[src/rtl/trap_controller_pkg.sv]
`default_nettype none
// ==========================================================================
// trap_controller_pkg : shared types and cause constants for trap sequencing
// Revision : 1.0
// ==========================================================================
package trap_controller_pkg;

   typedef enum logic [1:0] {
      ST_IDLE   = 2'd0,
      ST_DRAIN  = 2'd1,
      ST_FIRE   = 2'd2,
      ST_SETTLE = 2'd3
   } trap_state_t;

   typedef enum logic {
      KIND_TRAP = 1'b0,
      KIND_MRET = 1'b1
   } trap_kind_t;

   localparam logic [1:0] PRIV_U = 2'd0;
   localparam logic [1:0] PRIV_M = 2'd3;

   localparam logic [3:0] EXC_INST_MISALIGN  = 4'd0;
   localparam logic [3:0] EXC_INST_FAULT     = 4'd1;
   localparam logic [3:0] EXC_ILLEGAL_INST   = 4'd2;
   localparam logic [3:0] EXC_BREAKPOINT     = 4'd3;
   localparam logic [3:0] EXC_LOAD_MISALIGN  = 4'd4;
   localparam logic [3:0] EXC_LOAD_FAULT     = 4'd5;
   localparam logic [3:0] EXC_STORE_MISALIGN = 4'd6;
   localparam logic [3:0] EXC_STORE_FAULT    = 4'd7;
   localparam logic [3:0] EXC_ECALL_U        = 4'd8;
   localparam logic [3:0] EXC_ECALL_S        = 4'd9;
   localparam logic [3:0] EXC_ECALL_M        = 4'd11;

   localparam logic [31:0] IRQ_MTI_CAUSE = 32'h8000_0007;

   // The pipeline reports every ecall as code 11; the privilege decides the real cause.
   function automatic logic [31:0] exc_cause(input logic [3:0] code, input logic [1:0] priv);
      if (code == EXC_ECALL_M && priv == PRIV_U)
         return {28'b0, EXC_ECALL_U};
      return {28'b0, code};
   endfunction

endpackage
`default_nettype wire

[src/rtl/trap_controller_priority_enc.sv]
`default_nettype none
// ==========================================================================
// trap_priority_enc : combinational event selection and trap record build
// Revision : 1.0
// ==========================================================================
module trap_priority_enc
   import trap_controller_pkg::*;
#(
   parameter int XLEN = 32
) (
   input  logic            in_idle,
   input  logic            in_drain,
   input  logic            irq,
   input  logic            mem_busy,
   input  logic            commit_valid,
   input  logic [XLEN-1:0] commit_pc,
   input  logic [XLEN-1:0] fetch_pc,
   input  logic            exc_valid,
   input  logic [3:0]      exc_code,
   input  logic [XLEN-1:0] exc_tval,
   input  logic            mret_valid,
   input  logic [1:0]      priv_mode,
   output logic            accept,
   output logic            drain_req,
   output trap_kind_t      kind,
   output logic [31:0]     cause,
   output logic [XLEN-1:0] pc,
   output logic [31:0]     tval
);

   logic sync_evt;

   always_comb begin
      kind  = KIND_TRAP;
      cause = 32'd0;
      pc    = commit_pc;
      tval  = 32'd0;
      if (irq) begin
         cause = IRQ_MTI_CAUSE;
         pc    = commit_valid ? commit_pc : fetch_pc;
      end else if (exc_valid) begin
         cause = exc_cause(exc_code, priv_mode);
         tval  = 32'(exc_tval);
      end else if (mret_valid && priv_mode == PRIV_U) begin
         cause = {28'b0, EXC_ILLEGAL_INST};
      end else if (mret_valid) begin
         kind = KIND_MRET;
      end
   end

   assign sync_evt = exc_valid | mret_valid;

   // Interrupts wait out an in-flight bus access; synchronous events never do.
   assign accept    = (in_idle  & (irq ? ~mem_busy : sync_evt))
                    | (in_drain & irq & ~mem_busy);
   assign drain_req = in_idle & irq & mem_busy;

endmodule
`default_nettype wire

[src/rtl/trap_controller.sv]
`default_nettype none
// ==========================================================================
// trap_controller : sequences machine-mode trap entry, mret and timer irq
// Revision : 1.0
// ==========================================================================
module trap_controller
   import trap_controller_pkg::*;
#(
   parameter int XLEN          = 32,
   parameter int SETTLE_CYCLES = 1
) (
   input  logic            clk,
   input  logic            rst,
   input  logic            commit_valid,
   input  logic [XLEN-1:0] commit_pc,
   input  logic [XLEN-1:0] fetch_pc,
   input  logic            exc_valid,
   input  logic [3:0]      exc_code,
   input  logic [XLEN-1:0] exc_tval,
   input  logic            mret_valid,
   input  logic            mem_busy,
   input  logic            mtip,
   input  logic            mstatus_mie,
   input  logic            mie_mtie,
   input  logic [1:0]      priv_mode,
   input  logic [XLEN-1:0] mtvec_in,
   input  logic [XLEN-1:0] mepc_in,
   output logic            commit_kill,
   output logic            stall_req,
   output logic            flush,
   output logic            redirect_valid,
   output logic [XLEN-1:0] redirect_pc,
   output logic            trap_enter,
   output logic [31:0]     trap_cause,
   output logic [XLEN-1:0] trap_pc,
   output logic [31:0]     trap_val,
   output logic            mret_exec
);

   trap_state_t     state_q, state_d;
   logic [1:0]      settle_cnt_q, settle_cnt_d;
   logic            stall_q, stall_d;
   logic            flush_q, flush_d;
   logic            redirect_valid_q, redirect_valid_d;
   logic [XLEN-1:0] redirect_pc_q, redirect_pc_d;
   logic            trap_enter_q, trap_enter_d;
   logic            mret_exec_q, mret_exec_d;
   logic [31:0]     trap_cause_q, trap_cause_d;
   logic [XLEN-1:0] trap_pc_q, trap_pc_d;
   logic [31:0]     trap_val_q, trap_val_d;

   logic            irq, accept, drain_req;
   trap_kind_t      enc_kind;
   logic [31:0]     enc_cause, enc_tval;
   logic [XLEN-1:0] enc_pc;

   assign irq = mtip & mie_mtie & ((priv_mode == PRIV_U) | mstatus_mie);

   trap_priority_enc #(.XLEN(XLEN)) u_enc (
      .in_idle      (state_q == ST_IDLE),
      .in_drain     (state_q == ST_DRAIN),
      .irq          (irq),
      .mem_busy     (mem_busy),
      .commit_valid (commit_valid),
      .commit_pc    (commit_pc),
      .fetch_pc     (fetch_pc),
      .exc_valid    (exc_valid),
      .exc_code     (exc_code),
      .exc_tval     (exc_tval),
      .mret_valid   (mret_valid),
      .priv_mode    (priv_mode),
      .accept       (accept),
      .drain_req    (drain_req),
      .kind         (enc_kind),
      .cause        (enc_cause),
      .pc           (enc_pc),
      .tval         (enc_tval)
   );

   always_comb begin
      state_d          = state_q;
      settle_cnt_d     = settle_cnt_q;
      flush_d          = 1'b0;
      redirect_valid_d = 1'b0;
      trap_enter_d     = 1'b0;
      mret_exec_d      = 1'b0;
      redirect_pc_d    = redirect_pc_q;
      trap_cause_d     = trap_cause_q;
      trap_pc_d        = trap_pc_q;
      trap_val_d       = trap_val_q;

      case (state_q)
         ST_IDLE: begin
            if (accept)         state_d = ST_FIRE;
            else if (drain_req) state_d = ST_DRAIN;
         end
         ST_DRAIN: begin
            if (accept)         state_d = ST_FIRE;
            else if (!irq)      state_d = ST_IDLE;
         end
         ST_FIRE: begin
            state_d      = ST_SETTLE;
            settle_cnt_d = 2'(SETTLE_CYCLES - 1);
         end
         default: begin
            if (settle_cnt_q == 2'd0) state_d = ST_IDLE;
            else                      settle_cnt_d = settle_cnt_q - 2'd1;
         end
      endcase

      // FIRE strobes and the trap record are captured at accept so they are stable in FIRE.
      if (accept) begin
         flush_d          = 1'b1;
         redirect_valid_d = 1'b1;
         if (enc_kind == KIND_TRAP) begin
            trap_enter_d  = 1'b1;
            redirect_pc_d = mtvec_in;
            trap_cause_d  = enc_cause;
            trap_pc_d     = enc_pc;
            trap_val_d    = enc_tval;
         end else begin
            mret_exec_d   = 1'b1;
            redirect_pc_d = mepc_in;
         end
      end

      stall_d = (state_d != ST_IDLE);
   end

   always_ff @(posedge clk or posedge rst) begin
      if (rst) begin
         state_q          <= ST_IDLE;
         settle_cnt_q     <= 2'd0;
         stall_q          <= 1'b0;
         flush_q          <= 1'b0;
         redirect_valid_q <= 1'b0;
         redirect_pc_q    <= '0;
         trap_enter_q     <= 1'b0;
         mret_exec_q      <= 1'b0;
         trap_cause_q     <= 32'd0;
         trap_pc_q        <= '0;
         trap_val_q       <= 32'd0;
      end else begin
         state_q          <= state_d;
         settle_cnt_q     <= settle_cnt_d;
         stall_q          <= stall_d;
         flush_q          <= flush_d;
         redirect_valid_q <= redirect_valid_d;
         redirect_pc_q    <= redirect_pc_d;
         trap_enter_q     <= trap_enter_d;
         mret_exec_q      <= mret_exec_d;
         trap_cause_q     <= trap_cause_d;
         trap_pc_q        <= trap_pc_d;
         trap_val_q       <= trap_val_d;
      end
   end

   assign commit_kill    = accept & commit_valid;
   assign stall_req      = stall_q | accept | drain_req;
   assign flush          = flush_q;
   assign redirect_valid = redirect_valid_q;
   assign redirect_pc    = redirect_pc_q;
   assign trap_enter     = trap_enter_q;
   assign mret_exec      = mret_exec_q;
   assign trap_cause     = trap_cause_q;
   assign trap_pc        = trap_pc_q;
   assign trap_val       = trap_val_q;

endmodule
`default_nettype wire

[config.mk]
export PLATFORM = asap7
export DESIGN_NAME = trap_controller
export DESIGN_NICKNAME = d
export VERILOG_FILES = /design/src/rtl/trap_controller_pkg.sv /design/src/rtl/trap_controller_priority_enc.sv /design/src/rtl/trap_controller.sv
export SDC_FILE = /design/constraint.sdc
export NUM_CORES = 1
export LEC_CHECK = 0
export ABC_AREA = 1
export BUFFER_PORTS_ARGS = -buffer_cell BUFx2_ASAP7_75t_R
export CORE_ASPECT_RATIO = 0.5
export CORE_UTILIZATION = 50
export CORNER = TC
export CTS_CLUSTER_DIAMETER = 50
export DETAILED_ROUTE_END_ITERATION = 16
export PLACE_DENSITY_LB_ADDON = 0.25
export SLEW_MARGIN = 10
export SYNTH_ARGS = -nofsm -noshare
export SYNTH_HDL_FRONTEND = slang
export SYNTH_SLANG_ARGS = --single-unit
[constraint.sdc]
# times in ps, capacitances in fF
create_clock -name clk -period 400 [get_ports clk]
set_input_delay 80 -clock clk [delete_from_list [all_inputs] [get_ports clk]]
set_output_delay 80 -clock clk [all_outputs]
set_load 3 [all_outputs]
### After elaboration in Yosys (flattened, before gate mapping)

Index checks and enable logic that the tools add are counted.

* add/sub/neg operators: 1
* $mul: 0
* div/mod/pow operators: 0
* magnitude comparators: 0
* eq/ne operators: 4
* shift-type cells: 0
* muxes and demuxes: 31
* bitwise logic cells: 16
* reductions and logical operators: 9

Operators by type and width (number)
* $mux W32: 9
* $mux W2: 7
* $mux W1: 13
* $and A1 B1 Y1: 8
* $logic_not A2 Y1: 3
* $pmux W2 S3: 1
* $or A1 B1 Y1: 5
* $eq A4 B4 Y1 const B: 1
* $pmux W2 S2: 1
* $reduce_and A2 Y1: 2
* $not A1 Y1: 3
* $eq A2 B1 Y1 const B: 1
* $eq A2 B2 Y1 const B: 1
* $logic_and A1 B1 Y1: 2
* $ne A2 B1 Y1 const B: 1
* $reduce_bool A2 Y1: 1
* $reduce_or A2 Y1: 1
* $sub A2 B1 Y2 const B: 1

* flip-flop bits (word level): 136
* bits in latches: 0
* bits in writable memories: 0
* memory bits (read-only): 0
* output and inout port bits: 134
* word-level logic and storage cells: 71
* memories kept: 0

### Longest topological paths before layout

Gate-level depths: netlist of run 1.

* depth in word-level cells: 9
* mapped depth: 10
* depth with buffers taken out: 7

### By module

Synthesis of run 1 repeated with hierarchy kept, for this count alone.

* cell total of the unflattened synthesis: 758
* area, all modules: 102.658 µm²

By module, submodules not included
* trap_controller: times used 1, cells each 590, area an instance 87.261 µm²
* trap_priority_enc: times used 1, cells each 168, area an instance 15.396 µm²

### Worst setup path before layout of run 1

No wires, ideal clock.

* path kind: input -> output
* start point: in mtip
* end point: out stall_req
* arrival: 277.2 ps
* required time: 320.0 ps
* path slack: 42.8 ps
* stages: 6
* path through: AND2x2 -> OAI21x1 -> BUFx2 -> BUFx2 -> OR3x1 -> OAI21x1

* longest elaborated chain between the ends: 7
* elaborated cells on any way between the ends: 11
* those cells by class: mux (1); bitwise (10)

Ends and longest elaborated chain
* from (decl): RTL line trap_controller.sv:22 `input logic mtip,`
* $and A1 B1 Y1 * (2 in a row): RTL line trap_controller.sv:57 `assign irq = mtip & mie_mtie & ((priv_mode == PRIV_U) | mstatus_mie);`
* $mux W1 / $and A1 B1 Y1 (equally long branches): RTL line trap_controller_priority_enc.sv:54, trap_controller_priority_enc.sv:55
* $and A1 B1 Y1, on equally long branches: RTL line trap_controller_priority_enc.sv:54, trap_controller_priority_enc.sv:55
* $or A1 B1 Y1: RTL line trap_controller_priority_enc.sv:55 `| (in_drain & irq & ~mem_busy);`
* $or A1 B1 Y1: RTL line trap_controller.sv:159 `assign stall_req = stall_q | accept | drain_req;`
* $or A1 B1 Y1 *: RTL line trap_controller.sv:159
* to (decl): RTL line trap_controller.sv:29 `output logic stall_req,`

Mark *: on every way between the ends. The rest lies on a longest branch, timed or not.

### Worst setup path in the final report of run 1

* start point: reg state_q[1]
* end point: out stall_req

* longest elaborated chain between the ends: 6
* elaborated cells on any way between the ends: 10
* those cells by class: eq/ne (1); bitwise (8); reduce/logical (1)

Ends and longest elaborated chain
* from (decl): RTL line trap_controller.sv:40 `trap_state_t state_q, state_d;`
* from (signal assigned): RTL line trap_controller.sv:144 `state_q <= state_d;`
* $eq A2 B1 Y1: RTL line trap_controller.sv:61 `.in_drain (state_q == ST_DRAIN),`
* $and A1 B1 Y1 (2 in a row): RTL line trap_controller_priority_enc.sv:55
* $or A1 B1 Y1: RTL line trap_controller_priority_enc.sv:55
* $or A1 B1 Y1: RTL line trap_controller.sv:159
* $or A1 B1 Y1 *: RTL line trap_controller.sv:159

Marks and branches as above.

==> results of run 1 <==
## cell usage in the layout (no fill, tap or decap)
| master | n |
|---|---|
| BUFx2 | 282 |
| OAI21x1 | 172 |
| INVx1 | 149 |
| NAND2x1 | 109 |
| DFFASRHQNx1 | 109 |
| TIEHIx1 | 109 |
| NOR2x1 | 40 |
| AND3x1 | 35 |
| OA21x2 | 33 |
| AND4x1 | 32 |
| AOI21x1 | 32 |
| TIELOx1 | 27 |
| BUFx4 | 9 |
| BUFx3 | 8 |
| AND2x2 | 6 |
| BUFx10 | 4 |
| BUFx6f | 4 |
| NAND3x1 | 3 |
| AOI211x1 | 2 |
| BUFx8 | 2 |
| NAND2x2 | 1 |
| AOI22x1 | 1 |
| AO21x1 | 1 |
| AO32x1 | 1 |
| OR3x1 | 1 |
| INVx3 | 1 |
| BUFx24 | 1 |
## layer usage
layer | track usage | wire (µm) | up-vias
M7 | 0 | 0 | -
M5 | 0.05869 | 226 | 0
M1 | - | - | 3135
M3 | 0.2091 | 1099 | 556
M6 | 0 | 0 | 0
M2 | 0.2206 | 793 | 4351
M4 | 0.03867 | 245 | 223
## cells by family (layout without fill, tap and decap cells)
kind of cell           count (synthesis)  in the layout  share of synthesized area
AOI/OAI and AO/OA                    242            242                     0.2700
buffers and inverters                240            460                     0.1293
DFF                                  109            109                     0.4003
other                                  2            136                  0.0008476
and+or+nand+nor                      227            227                     0.1996
## area by class of cell
type	instances	area (µm²)
Multi-Input combinational cell	469	48.46
Fill cell	1172	73.45
Timing Repair Buffer	296	22.61
Tap cell	74	2.158
Clock buffer	14	1.750
Tie cell	136	5.949
Sequential cell	109	41.32
Inverter	150	6.590
## through the flow
stage                 util  power (mW)  area [µm²]
finish              0.6369       1.569       128.8
CTS                 0.6369       1.579       128.8
global route        0.6369       1.632       128.8
detailed placement  0.6283       1.404       127.1
global placement    0.6283       1.395       127.1
floorplan                -       1.178       109.1
## power breakdown
group          internal (mW)  switching (mW)
clock network         0.0808          0.0982
logic                  0.302           0.576
registers              0.471          0.0412
## state kept, by name, summed over array words and instances (netlist names)
signal,flops
stall_q,1
mret_exec,1
state_q,2
trap_pc,32
redirect_pc,32
trap_val,32
redirect_valid,1
trap_enter,1
trap_cause,5
settle_cnt_q,2
## path summary, 6_finish.rpt
| check | start | end | cells past startpoint |
|---|---|---|---|
| setup / recovery | state_q[1] | stall_req | 6 |
| hold / removal | exc_tval[31] | trap_val[31] | 3 |
| setup reg to reg | state_q[1] | trap_cause[31] | 8 |
| hold reg to reg | trap_cause[31] | trap_cause[31] | 1 |
| max in group asynchronous | rst | trap_pc[3] | 3 |
| min in group asynchronous | rst | trap_val[21] | 2 |
## worst register-to-register path, delay by kind of cell, from the launching register on
kind                   cells  stage delay [ps]
and+or+nand+nor            5              163
DFF                        1               82
buffers and inverters      2               58
AOI/OAI and AO/OA          1               18
==> metrics.txt, run 1 <==
first-pass GRT wire length 3784 µm; ratio of cells with drive above 1 in the final layout 0.2990; Setup crit end kind output pin; RD Place Congestion slightly below 0.6; setup bufs post-CTS 0; Post-Layout Cell Count 1248; Ant. Diodes 0; area grow syn2layout 24.83%; CP peak stage delay a little over 80 ps; Tcrit/Tclk final 0.9430; all-layer global routing usage 0.1065; total CTS buffers 9; final setup violation count 0; CTS tree built; clock tree buffer depth 2; WL per Instance ~1.9 µm; largest net degree at the start of global routing 104; Netlist Area Pre-Place 103.2 µm²; initial core utilization 0.5102; RSZ-0062 raised after global routing false; HPWL Detailed 1788 µm; Final Worst Setup Slack 22.79 ps; Synth Flop Type DFFASRHQNx1; critical path arrival a little under 300 ps; level count of the clock H-tree 3; Worst Path Max Fanout 5; row count 37; critical path launch point type register; Hold Path Class input port to register; Slew @ Worst Pin about 180 ps; dpl cells around 1.2k; buffers plus inverters on the worst setup path 2; hold_ws 30.66 ps; status complete, no violations; Seq cells post-synth between 100 and 150; core area approximately 200 µm²; Setup Skew 3.648 ps; clock latency on the worst-skew pair ~66 ps; CP Class register to output pin; Avg Cell Area, Syn 0.1259 µm²; Yosys cell types 23; Max Clock Freq roughly 2700 MHz; I/O pin cnt between 300 and 400; Yosys top cell by area DFFASRHQNx1; Final #Nets 1346; Max-cap violations 0; Req. time, crit path about 320 ps; Worst-path clk slew just under 30 ps; Fin Setup TNS 0 ps; post-route minimum period 377.2 ps; Fin. Hold Viols 0; Max IR drop VDD about 6.3 mV; Crit path max-delay family simple AND/OR/NAND/NOR gates; Synth Instances a little over 800; via count 8265; routed vias/inst 6.623; cts-stage hold buffer count 0; Leakage 85.49 nW; PD cells 12180 nW/µm²; clock sink count about 110; worst path cell trace NAND2x1 > INVx1 > NAND3x1 > AND3x1 > OAI21x1 > BUFx2; DRC 0; Seq/Total Area, Yosys 0.4003; post-cts gate resize count 0; Detail Route Antenna Nets 0; largest cells by area after synthesis DFFASRHQNx1, OAI21x1, NAND2x1; most frequent cells after synthesis OAI21x1, INVx1, DFFASRHQNx1, NAND2x1, BUFx2; Crit-path slowest cell DFFASRHQNx1; vias in the first global route about 8k; drt initial violations about 170; IO buf count about 280; routed wire length between 2000 and 2500 µm; R2R Setup Slk ~60 ps; GRT overflow 0; Synth async-reset ratio 1.000; First-pass DRT Iterations 3; most numerous cell in the Yosys netlist OAI21x1; Die Span Y 12.16 µm; fin. max-slew vios 0; Slew HR 0.4272; Die Area approximately 270 µm²; Die X ~22 µm; Ys Warns 1; Post-Place Worst Slack ~33 ps; clock root buffer BUFx4; Synth top area share 0.4003
Power figures use the tool's default switching activity.
==> run 2, diff against run 1 <==
- ABC_AREA: 1 -> not set
- MAX_ROUTING_LAYER: not set -> M5
- SETUP_SLACK_MARGIN: not set -> 30.0
==> metrics.txt, run 2 <==
HPWL Detailed 1768 µm (was 1788 µm); total CTS buffers 9 (unchanged); Synth top area share 0.4418 (was 0.4003); M3 usage 0.2091 (about the same); switching power 0.6670 mW (was 0.7151 mW); Hold Path Class input port to register (unchanged); Fill cells 968 (was 1172); Sequential Power Share 0.346 (was 0.326); PD cells 14720 nW/µm² (was 12180 nW/µm²); routed vias/inst 7.231 (was 6.623); Die X 21.34 µm (was 22.32 µm); clock latency on the worst-skew pair 66 ps (about the same); worst path cell trace OA211x2 > AOI22x1 > INVx1 > AND2x2 > BUFx2 (was NAND2x1 > INVx1 > NAND3x1 > AND3x1 > OAI21x1 > BUFx2); final setup violation count 0 (unchanged); buffers plus inverters on the worst setup path 2 (unchanged); Ys Warns 1 (unchanged); RD Place Congestion 0.6211 (was 0.5778); Global Route M2 Usage 0.2662 (was 0.2206); Max IR drop VDD 3.562 mV (was 6.272 mV); GRT overflow 0 (unchanged); DRC 0 (unchanged); via count 7781 (was 8265); Synth Instances 647 (was 820); Detail Route Antenna Nets 0 (unchanged); CP Class register to output pin (unchanged); Worst-path clk slew 32 ps (was 29 ps); combinational power share 0.559 (was 0.560); Fin Setup TNS 0 ps (unchanged); Final Worst Setup Slack 40.96 ps (was 22.79 ps); critical path arrival 279 ps (was 297 ps); Setup Skew 4.079 ps (was 3.648 ps); Ant. Diodes 0 (unchanged); Yosys cell types 29 (was 23); Seq/Total Area, Yosys 0.4418 (was 0.4003); area grow syn2layout 26.84% (was 24.83%); Synth async-reset ratio 1.000 (unchanged); Max Clock Freq 2785 MHz (was 2651 MHz); GR Util M4 0.03812 (was 0.03867); Int Pwr 1.079 mW (was 0.8536 mW); multi-input combinational cell area 40.20 µm² (was 48.46 µm²); most numerous cell in the Yosys netlist INVx1 (was OAI21x1); Crit-path slowest cell DFFASRHQNx1 (unchanged); critical path launch point type register (unchanged); Setup crit end kind output pin (unchanged); vias in the first global route 7259 (was 8038); initial core utilization 0.5134 (was 0.5102); Req. time, crit path 320 ps (about the same); IO buf count 281 (unchanged); fin. max-slew vios 0 (unchanged); largest cells by area after synthesis DFFASRHQNx1, AO221x1, OA31x2 (was DFFASRHQNx1, OAI21x1, NAND2x1); Leakage 75.21 nW (was 85.49 nW); GRT Max-Usage Layer M2 (unchanged); first-pass GRT wire length 3666 µm (was 3784 µm); level count of the clock H-tree 3 (unchanged); most common cell after layout, fill and taps aside BUFx2 (unchanged); most frequent cells after synthesis INVx1, DFFASRHQNx1, AO221x1 (was OAI21x1, INVx1, DFFASRHQNx1, NAND2x1, BUFx2); Slew HR 0.3987 (was 0.4272); FF+latch area 41.32 µm² (unchanged); Tcrit/Tclk final 0.8976 (was 0.9430); Fin. Hold Viols 0 (unchanged); most frequent cells in the layout BUFx2, INVx1, DFFASRHQNx1, TIEHIx1, AO221x1 (was BUFx2, OAI21x1, INVx1); RSZ-0062 raised after global routing false (unchanged); all-layer global routing usage 0.1484 (was 0.1065); Max-cap violations 0 (unchanged); Yosys top cell by area DFFASRHQNx1 (unchanged); largest net degree at the start of global routing 98 (was 104); Crit path max-delay family flip-flops (was simple AND/OR/NAND/NOR gates); First-pass DRT Iterations 5 (was 3); Worst Path Max Fanout 4 (was 5); Post-Place Worst Slack 51.33 ps (was 33.12 ps); ratio of cells with drive above 1 in the final layout 0.4583 (was 0.2990); routed wire length 2398 µm (was 2365 µm); clock sink count 109 (unchanged); Final #Nets 1176 (was 1346); WL per Instance 2.229 µm (was 1.895 µm); Die Span Y 11.67 µm (was 12.16 µm); clock root buffer BUFx4 (unchanged); CP peak stage delay 75 ps (was 82 ps); clock tree buffer depth 2 (unchanged); post-route minimum period 359.0 ps (was 377.2 ps); I/O pin cnt 309 (unchanged); status complete, no violations (unchanged); Slew @ Worst Pin 192.4 ps (was 183.3 ps); CTS tree built (unchanged); Avg Cell Area, Syn 0.1446 µm² (was 0.1259 µm²); drt initial violations 342 (was 166); Synth Flop Type DFFASRHQNx1 (unchanged); core area 182.2 µm² (was 202.3 µm²); Seq cells post-synth 109 (unchanged); Sw Share 0.3820 (was 0.4558); row count 35 (was 37); Clock Power Share 0.095 (was 0.114); Netlist Area Pre-Place 93.53 µm² (was 103.2 µm²); Die Area 249.1 µm² (was 271.4 µm²)
==> run 2: through the flow <==
stage / utilization / total power [mW] / std cells / area, µm² / hold WS, ps
after floorplan: - / 1.337 / 781 / 99.41 / 55.28
after global placement: 0.6408 / 1.573 / 1057 / 116.7 / 57.25
after detailed placement: 0.6408 / 1.585 / 1057 / 116.7 / 58.33
after CTS: 0.6503 / 1.751 / 1074 / 118.5 / 31.87
after global routing: 0.6512 / 1.808 / 1076 / 118.6 / 28.83
final: 0.6512 / 1.746 / 1076 / 118.6 / 32.74
==> run 2: kinds of logic (layout without fill, tap and decap cells) <==
kind of cell / Yosys count / after routing / share of synthesized area
and+or+nand+nor: 151 / 151 / 0.1428
other: 2 / 136 / 0.0009353
buffers and inverters: 207 / 432 / 0.1277
AOI/OAI and AO/OA: 178 / 178 / 0.2868
DFF: 109 / 109 / 0.4418
==> run 2: path summary, 6_finish.rpt <==
kind / startpoint / to / slack (ps) / depth (start not counted)
hold / removal: mtvec_in[15] / redirect_pc[15] / 33 / 2
setup / recovery: state_q[0] / commit_kill / 41 / 5
hold reg to reg: trap_cause[1] / trap_cause[1] / 57 / 1
setup reg to reg: state_q[0] / trap_pc[7] / 67 / 5
max in group asynchronous: rst / trap_pc[13] / 257 / 3
min in group asynchronous: rst / trap_cause[31] / 39 / 2
==> run 2: repair_timing <==
item	in CTS	in global routing
endpoints found under the setup margin	2	1
endpoints found under the hold margin	0	0
hold buffers	0	0
setup buffers	1	2
gates resized for setup	0	0
==> run 2: worst register-to-register path, stage by stage, from the launching register on <==
cell         delay [ps]
DFFASRHQNx1          75
OA211x2              54
OA31x2               35
AOI22x1              24
BUFx3                58
OA31x2               73
==> run 2: routing by layer <==
layer,part of all wire,routed length (µm)
M5,0.080,192
M2,0.32,764
M4,0.17,416
M3,0.43,1024
M7,0,0
M6,0,0
==> run 2: power groups by stage <==
| stage | combinational [mW] | clock (mW) | sequential, mW |
|---|---|---|---|
| global placement | 0.957 | 0 | 0.616 |
| global route | 1.02 | 0.178 | 0.611 |
| floorplan | 0.727 | 0 | 0.610 |
| CTS | 0.976 | 0.170 | 0.605 |
| finish | 0.975 | 0.167 | 0.604 |
| detailed placement | 0.968 | 0 | 0.618 |
==> run 2: final cells by class <==
| cell class | instances | share of cell area |
|---|---|---|
| inverters | 116 | 0.04314 |
| tie cells | 136 | 0.05014 |
| clock buffers | 12 | 0.01045 |
| well taps | 70 | 0.01721 |
| multi-input cells | 329 | 0.3388 |
| flip-flops and latches | 109 | 0.3483 |
| clock inverters | 4 | 0.003318 |
| repair buffers | 300 | 0.1886 |
==> run 3, diff against run 2 <==
- CORE_ASPECT_RATIO: 0.5 -> 1.75
- CORE_UTILIZATION: 50 -> 45
- clock period: 400 -> 315 ps (I/O delays scaled with it)
==> metrics.txt, run 3 (synthesis gave the netlist of run 2 again) <==
wire length on M3 1235 µm (was 1024 µm); Ant. Diodes 0 (unchanged); CP peak stage delay 71 ps (was 75 ps); CP Class register to output pin (unchanged); Setup Skew 4.607 ps (was 4.079 ps); Max IR drop VDD 6.930 mV (was 3.562 mV); area grow syn2layout 34.84% (was 26.84%); fin. max-slew vios 0 (unchanged); Die Area 271.8 µm² (was 249.1 µm²); HPWL Detailed 1887 µm (was 1768 µm); Fin Setup TNS -46.35 ps (was 0 ps); Die Span Y 21.07 µm (was 11.67 µm); PD cells 18940 nW/µm² (was 14720 nW/µm²); Post-Layout Cell Count 1169 (was 1076); IO buf count 281 (unchanged); RSZ-0062 raised after global routing true (was false); first-pass GRT wire length 3841 µm (was 3666 µm); I/O pin cnt 309 (unchanged); Tcrit/Tclk final 1.076; ratio of cells with drive above 1 in the final layout 0.4713 (was 0.4583); wire length on M4 328 µm (was 416 µm); Setup crit end kind output pin (unchanged); clock sink count 109 (unchanged); crit-path most repeated cell BUFx6f; drt initial violations 340 (was 342); cts-stage hold buffer count 0 (unchanged); GRT overflow 0 (unchanged); Max-cap violations 0 (unchanged); most common cell after layout, fill and taps aside BUFx2 (unchanged); largest net degree at the start of global routing 77 (was 98); Max Clock Freq 2950 MHz; vias in the first global route 7515 (was 7259); via count 7888 (was 7781); RD Place Congestion 0.5859 (was 0.6211); buffers plus inverters on the worst setup path 3 (was 2); Final #Nets 1199 (was 1176); WL per Instance 2.243 µm (was 2.229 µm); dpl cells 1137 (was 1057); Worst Path Max Fanout 3 (was 4); Crit-path slowest cell DFFASRHQNx1 (unchanged); Hold Path Class input port to async pin (was input port to register); Worst-path clk slew 29 ps (was 32 ps); all-layer global routing usage 0.1458 (was 0.1484); hold_ws 11.58 ps (was 32.74 ps); Crit path max-delay family flip-flops (unchanged); routed vias/inst 6.748 (was 7.231); total CTS buffers 9 (unchanged); Finished Cell Area 126.1 µm² (was 118.6 µm²); level count of the clock H-tree 3 (unchanged); Leakage 86.42 nW (was 75.21 nW); status finished with violations (was complete, no violations); row count 70 (was 35); initial core utilization 0.4559 (was 0.5134); routed wire length 2622 µm (was 2398 µm); post-route minimum period 338.9 ps; Detail Route Antenna Nets 0 (unchanged); final setup violation count 2 (was 0); CTS tree built (unchanged); Slew HR 0.5923 (was 0.3987); Req. time, crit path 252 ps (was 320 ps); worst path cell trace OA211x2 > BUFx6f > AOI22x1 > INVx2 > AND2x4 > BUFx6f (was OA211x2 > AOI22x1 > INVx1 > AND2x2 > BUFx2); M2 Wirelength 788 µm (was 764 µm); Fin. Hold Viols 0 (unchanged); Placed Area 120.3 µm² (was 116.7 µm²); Die X 12.90 µm (was 21.34 µm); failing checks negative setup slack; Post-Place Worst Slack 9.241 ps (was 51.33 ps); DRC 0 (unchanged); core area 205.1 µm² (was 182.2 µm²); clock latency on the worst-skew pair 69 ps (was 66 ps); Slew @ Worst Pin 130.5 ps (was 192.4 ps); critical path launch point type register (unchanged); clock root buffer BUFx4 (unchanged); clock tree buffer depth 2 (unchanged); critical path arrival 276 ps (was 279 ps); most frequent cells in the layout BUFx2, INVx1, DFFASRHQNx1, TIEHIx1, AO221x1 (unchanged); First-pass DRT Iterations 5 (unchanged); Final Worst Setup Slack -23.94 ps (was 40.96 ps)
-- run 3: changes by cell type in the layout (fill, tap and decap cells not counted), sizes merged --
cell / before / now
INV: 120 / 117
BUF: 312 / 338
-- run 3: stage by stage --
stage               total power, mW  utilization
finish                        2.389       0.6148
detailed placement            2.047       0.5866
global route                  2.473       0.6148
global placement              2.037       0.5866
CTS                           2.308       0.5992
floorplan                     1.700            -
-- run 3: layout make-up --
| cell class | count | area [µm²] |
|---|---|---|
| clock buffers | 15 | 1.954 |
| clock inverters | 1 | 0.08748 |
| fillers | 1186 | 79.02 |
| inverters | 116 | 5.220 |
| multi-input cells | 329 | 40.34 |
| flip-flops and latches | 109 | 41.32 |
| well taps | 140 | 4.082 |
| tie cells | 136 | 5.949 |
| repair buffers | 323 | 27.16 |
-- run 3: report_power, final --
part	internal (mW)	switching [mW]	total, mW	leakage (nW)
Combinational	0.683	0.689	1.37	64.4
Clock	0.117	0.133	0.251	2.64
Sequential	0.706	0.0610	0.767	19.4
-- run 3: metal layers --
metal | up-vias | track usage | part of all wire
M4 | 208 | 0.03496 | 0.13
M7 | - | - | 0
M6 | 0 | - | 0
M1 | 2847 | - | -
M5 | 0 | 0.06956 | 0.10
M3 | 749 | 0.2170 | 0.47
M2 | 4084 | 0.2318 | 0.30
-- run 3: final timing paths --
kind                                     from         endpoint  slack [ps]  depth (start not counted)
worst min-delay path                      rst        mret_exec          12                          2
max in group asynchronous                 rst      trap_pc[10]         201                          3
worst max register to register     state_q[1]  redirect_pc[31]          23                          7
worst max-delay path               state_q[1]      commit_kill         -24                          6
min in group clk                 mtvec_in[29]  redirect_pc[29]          15                          2
worst min register to register  trap_cause[1]    trap_cause[1]          56                          1
-- run 3: repair_timing --
| action | CTS | global route |
|---|---|---|
| gates resized for setup | 12 | 40 |
| pin swaps | 4 | 79 |
| setup buffers | 1 | 6 |
| cloned | 0 | 9 |
| setup endpoints to repair | 10 | 98 |
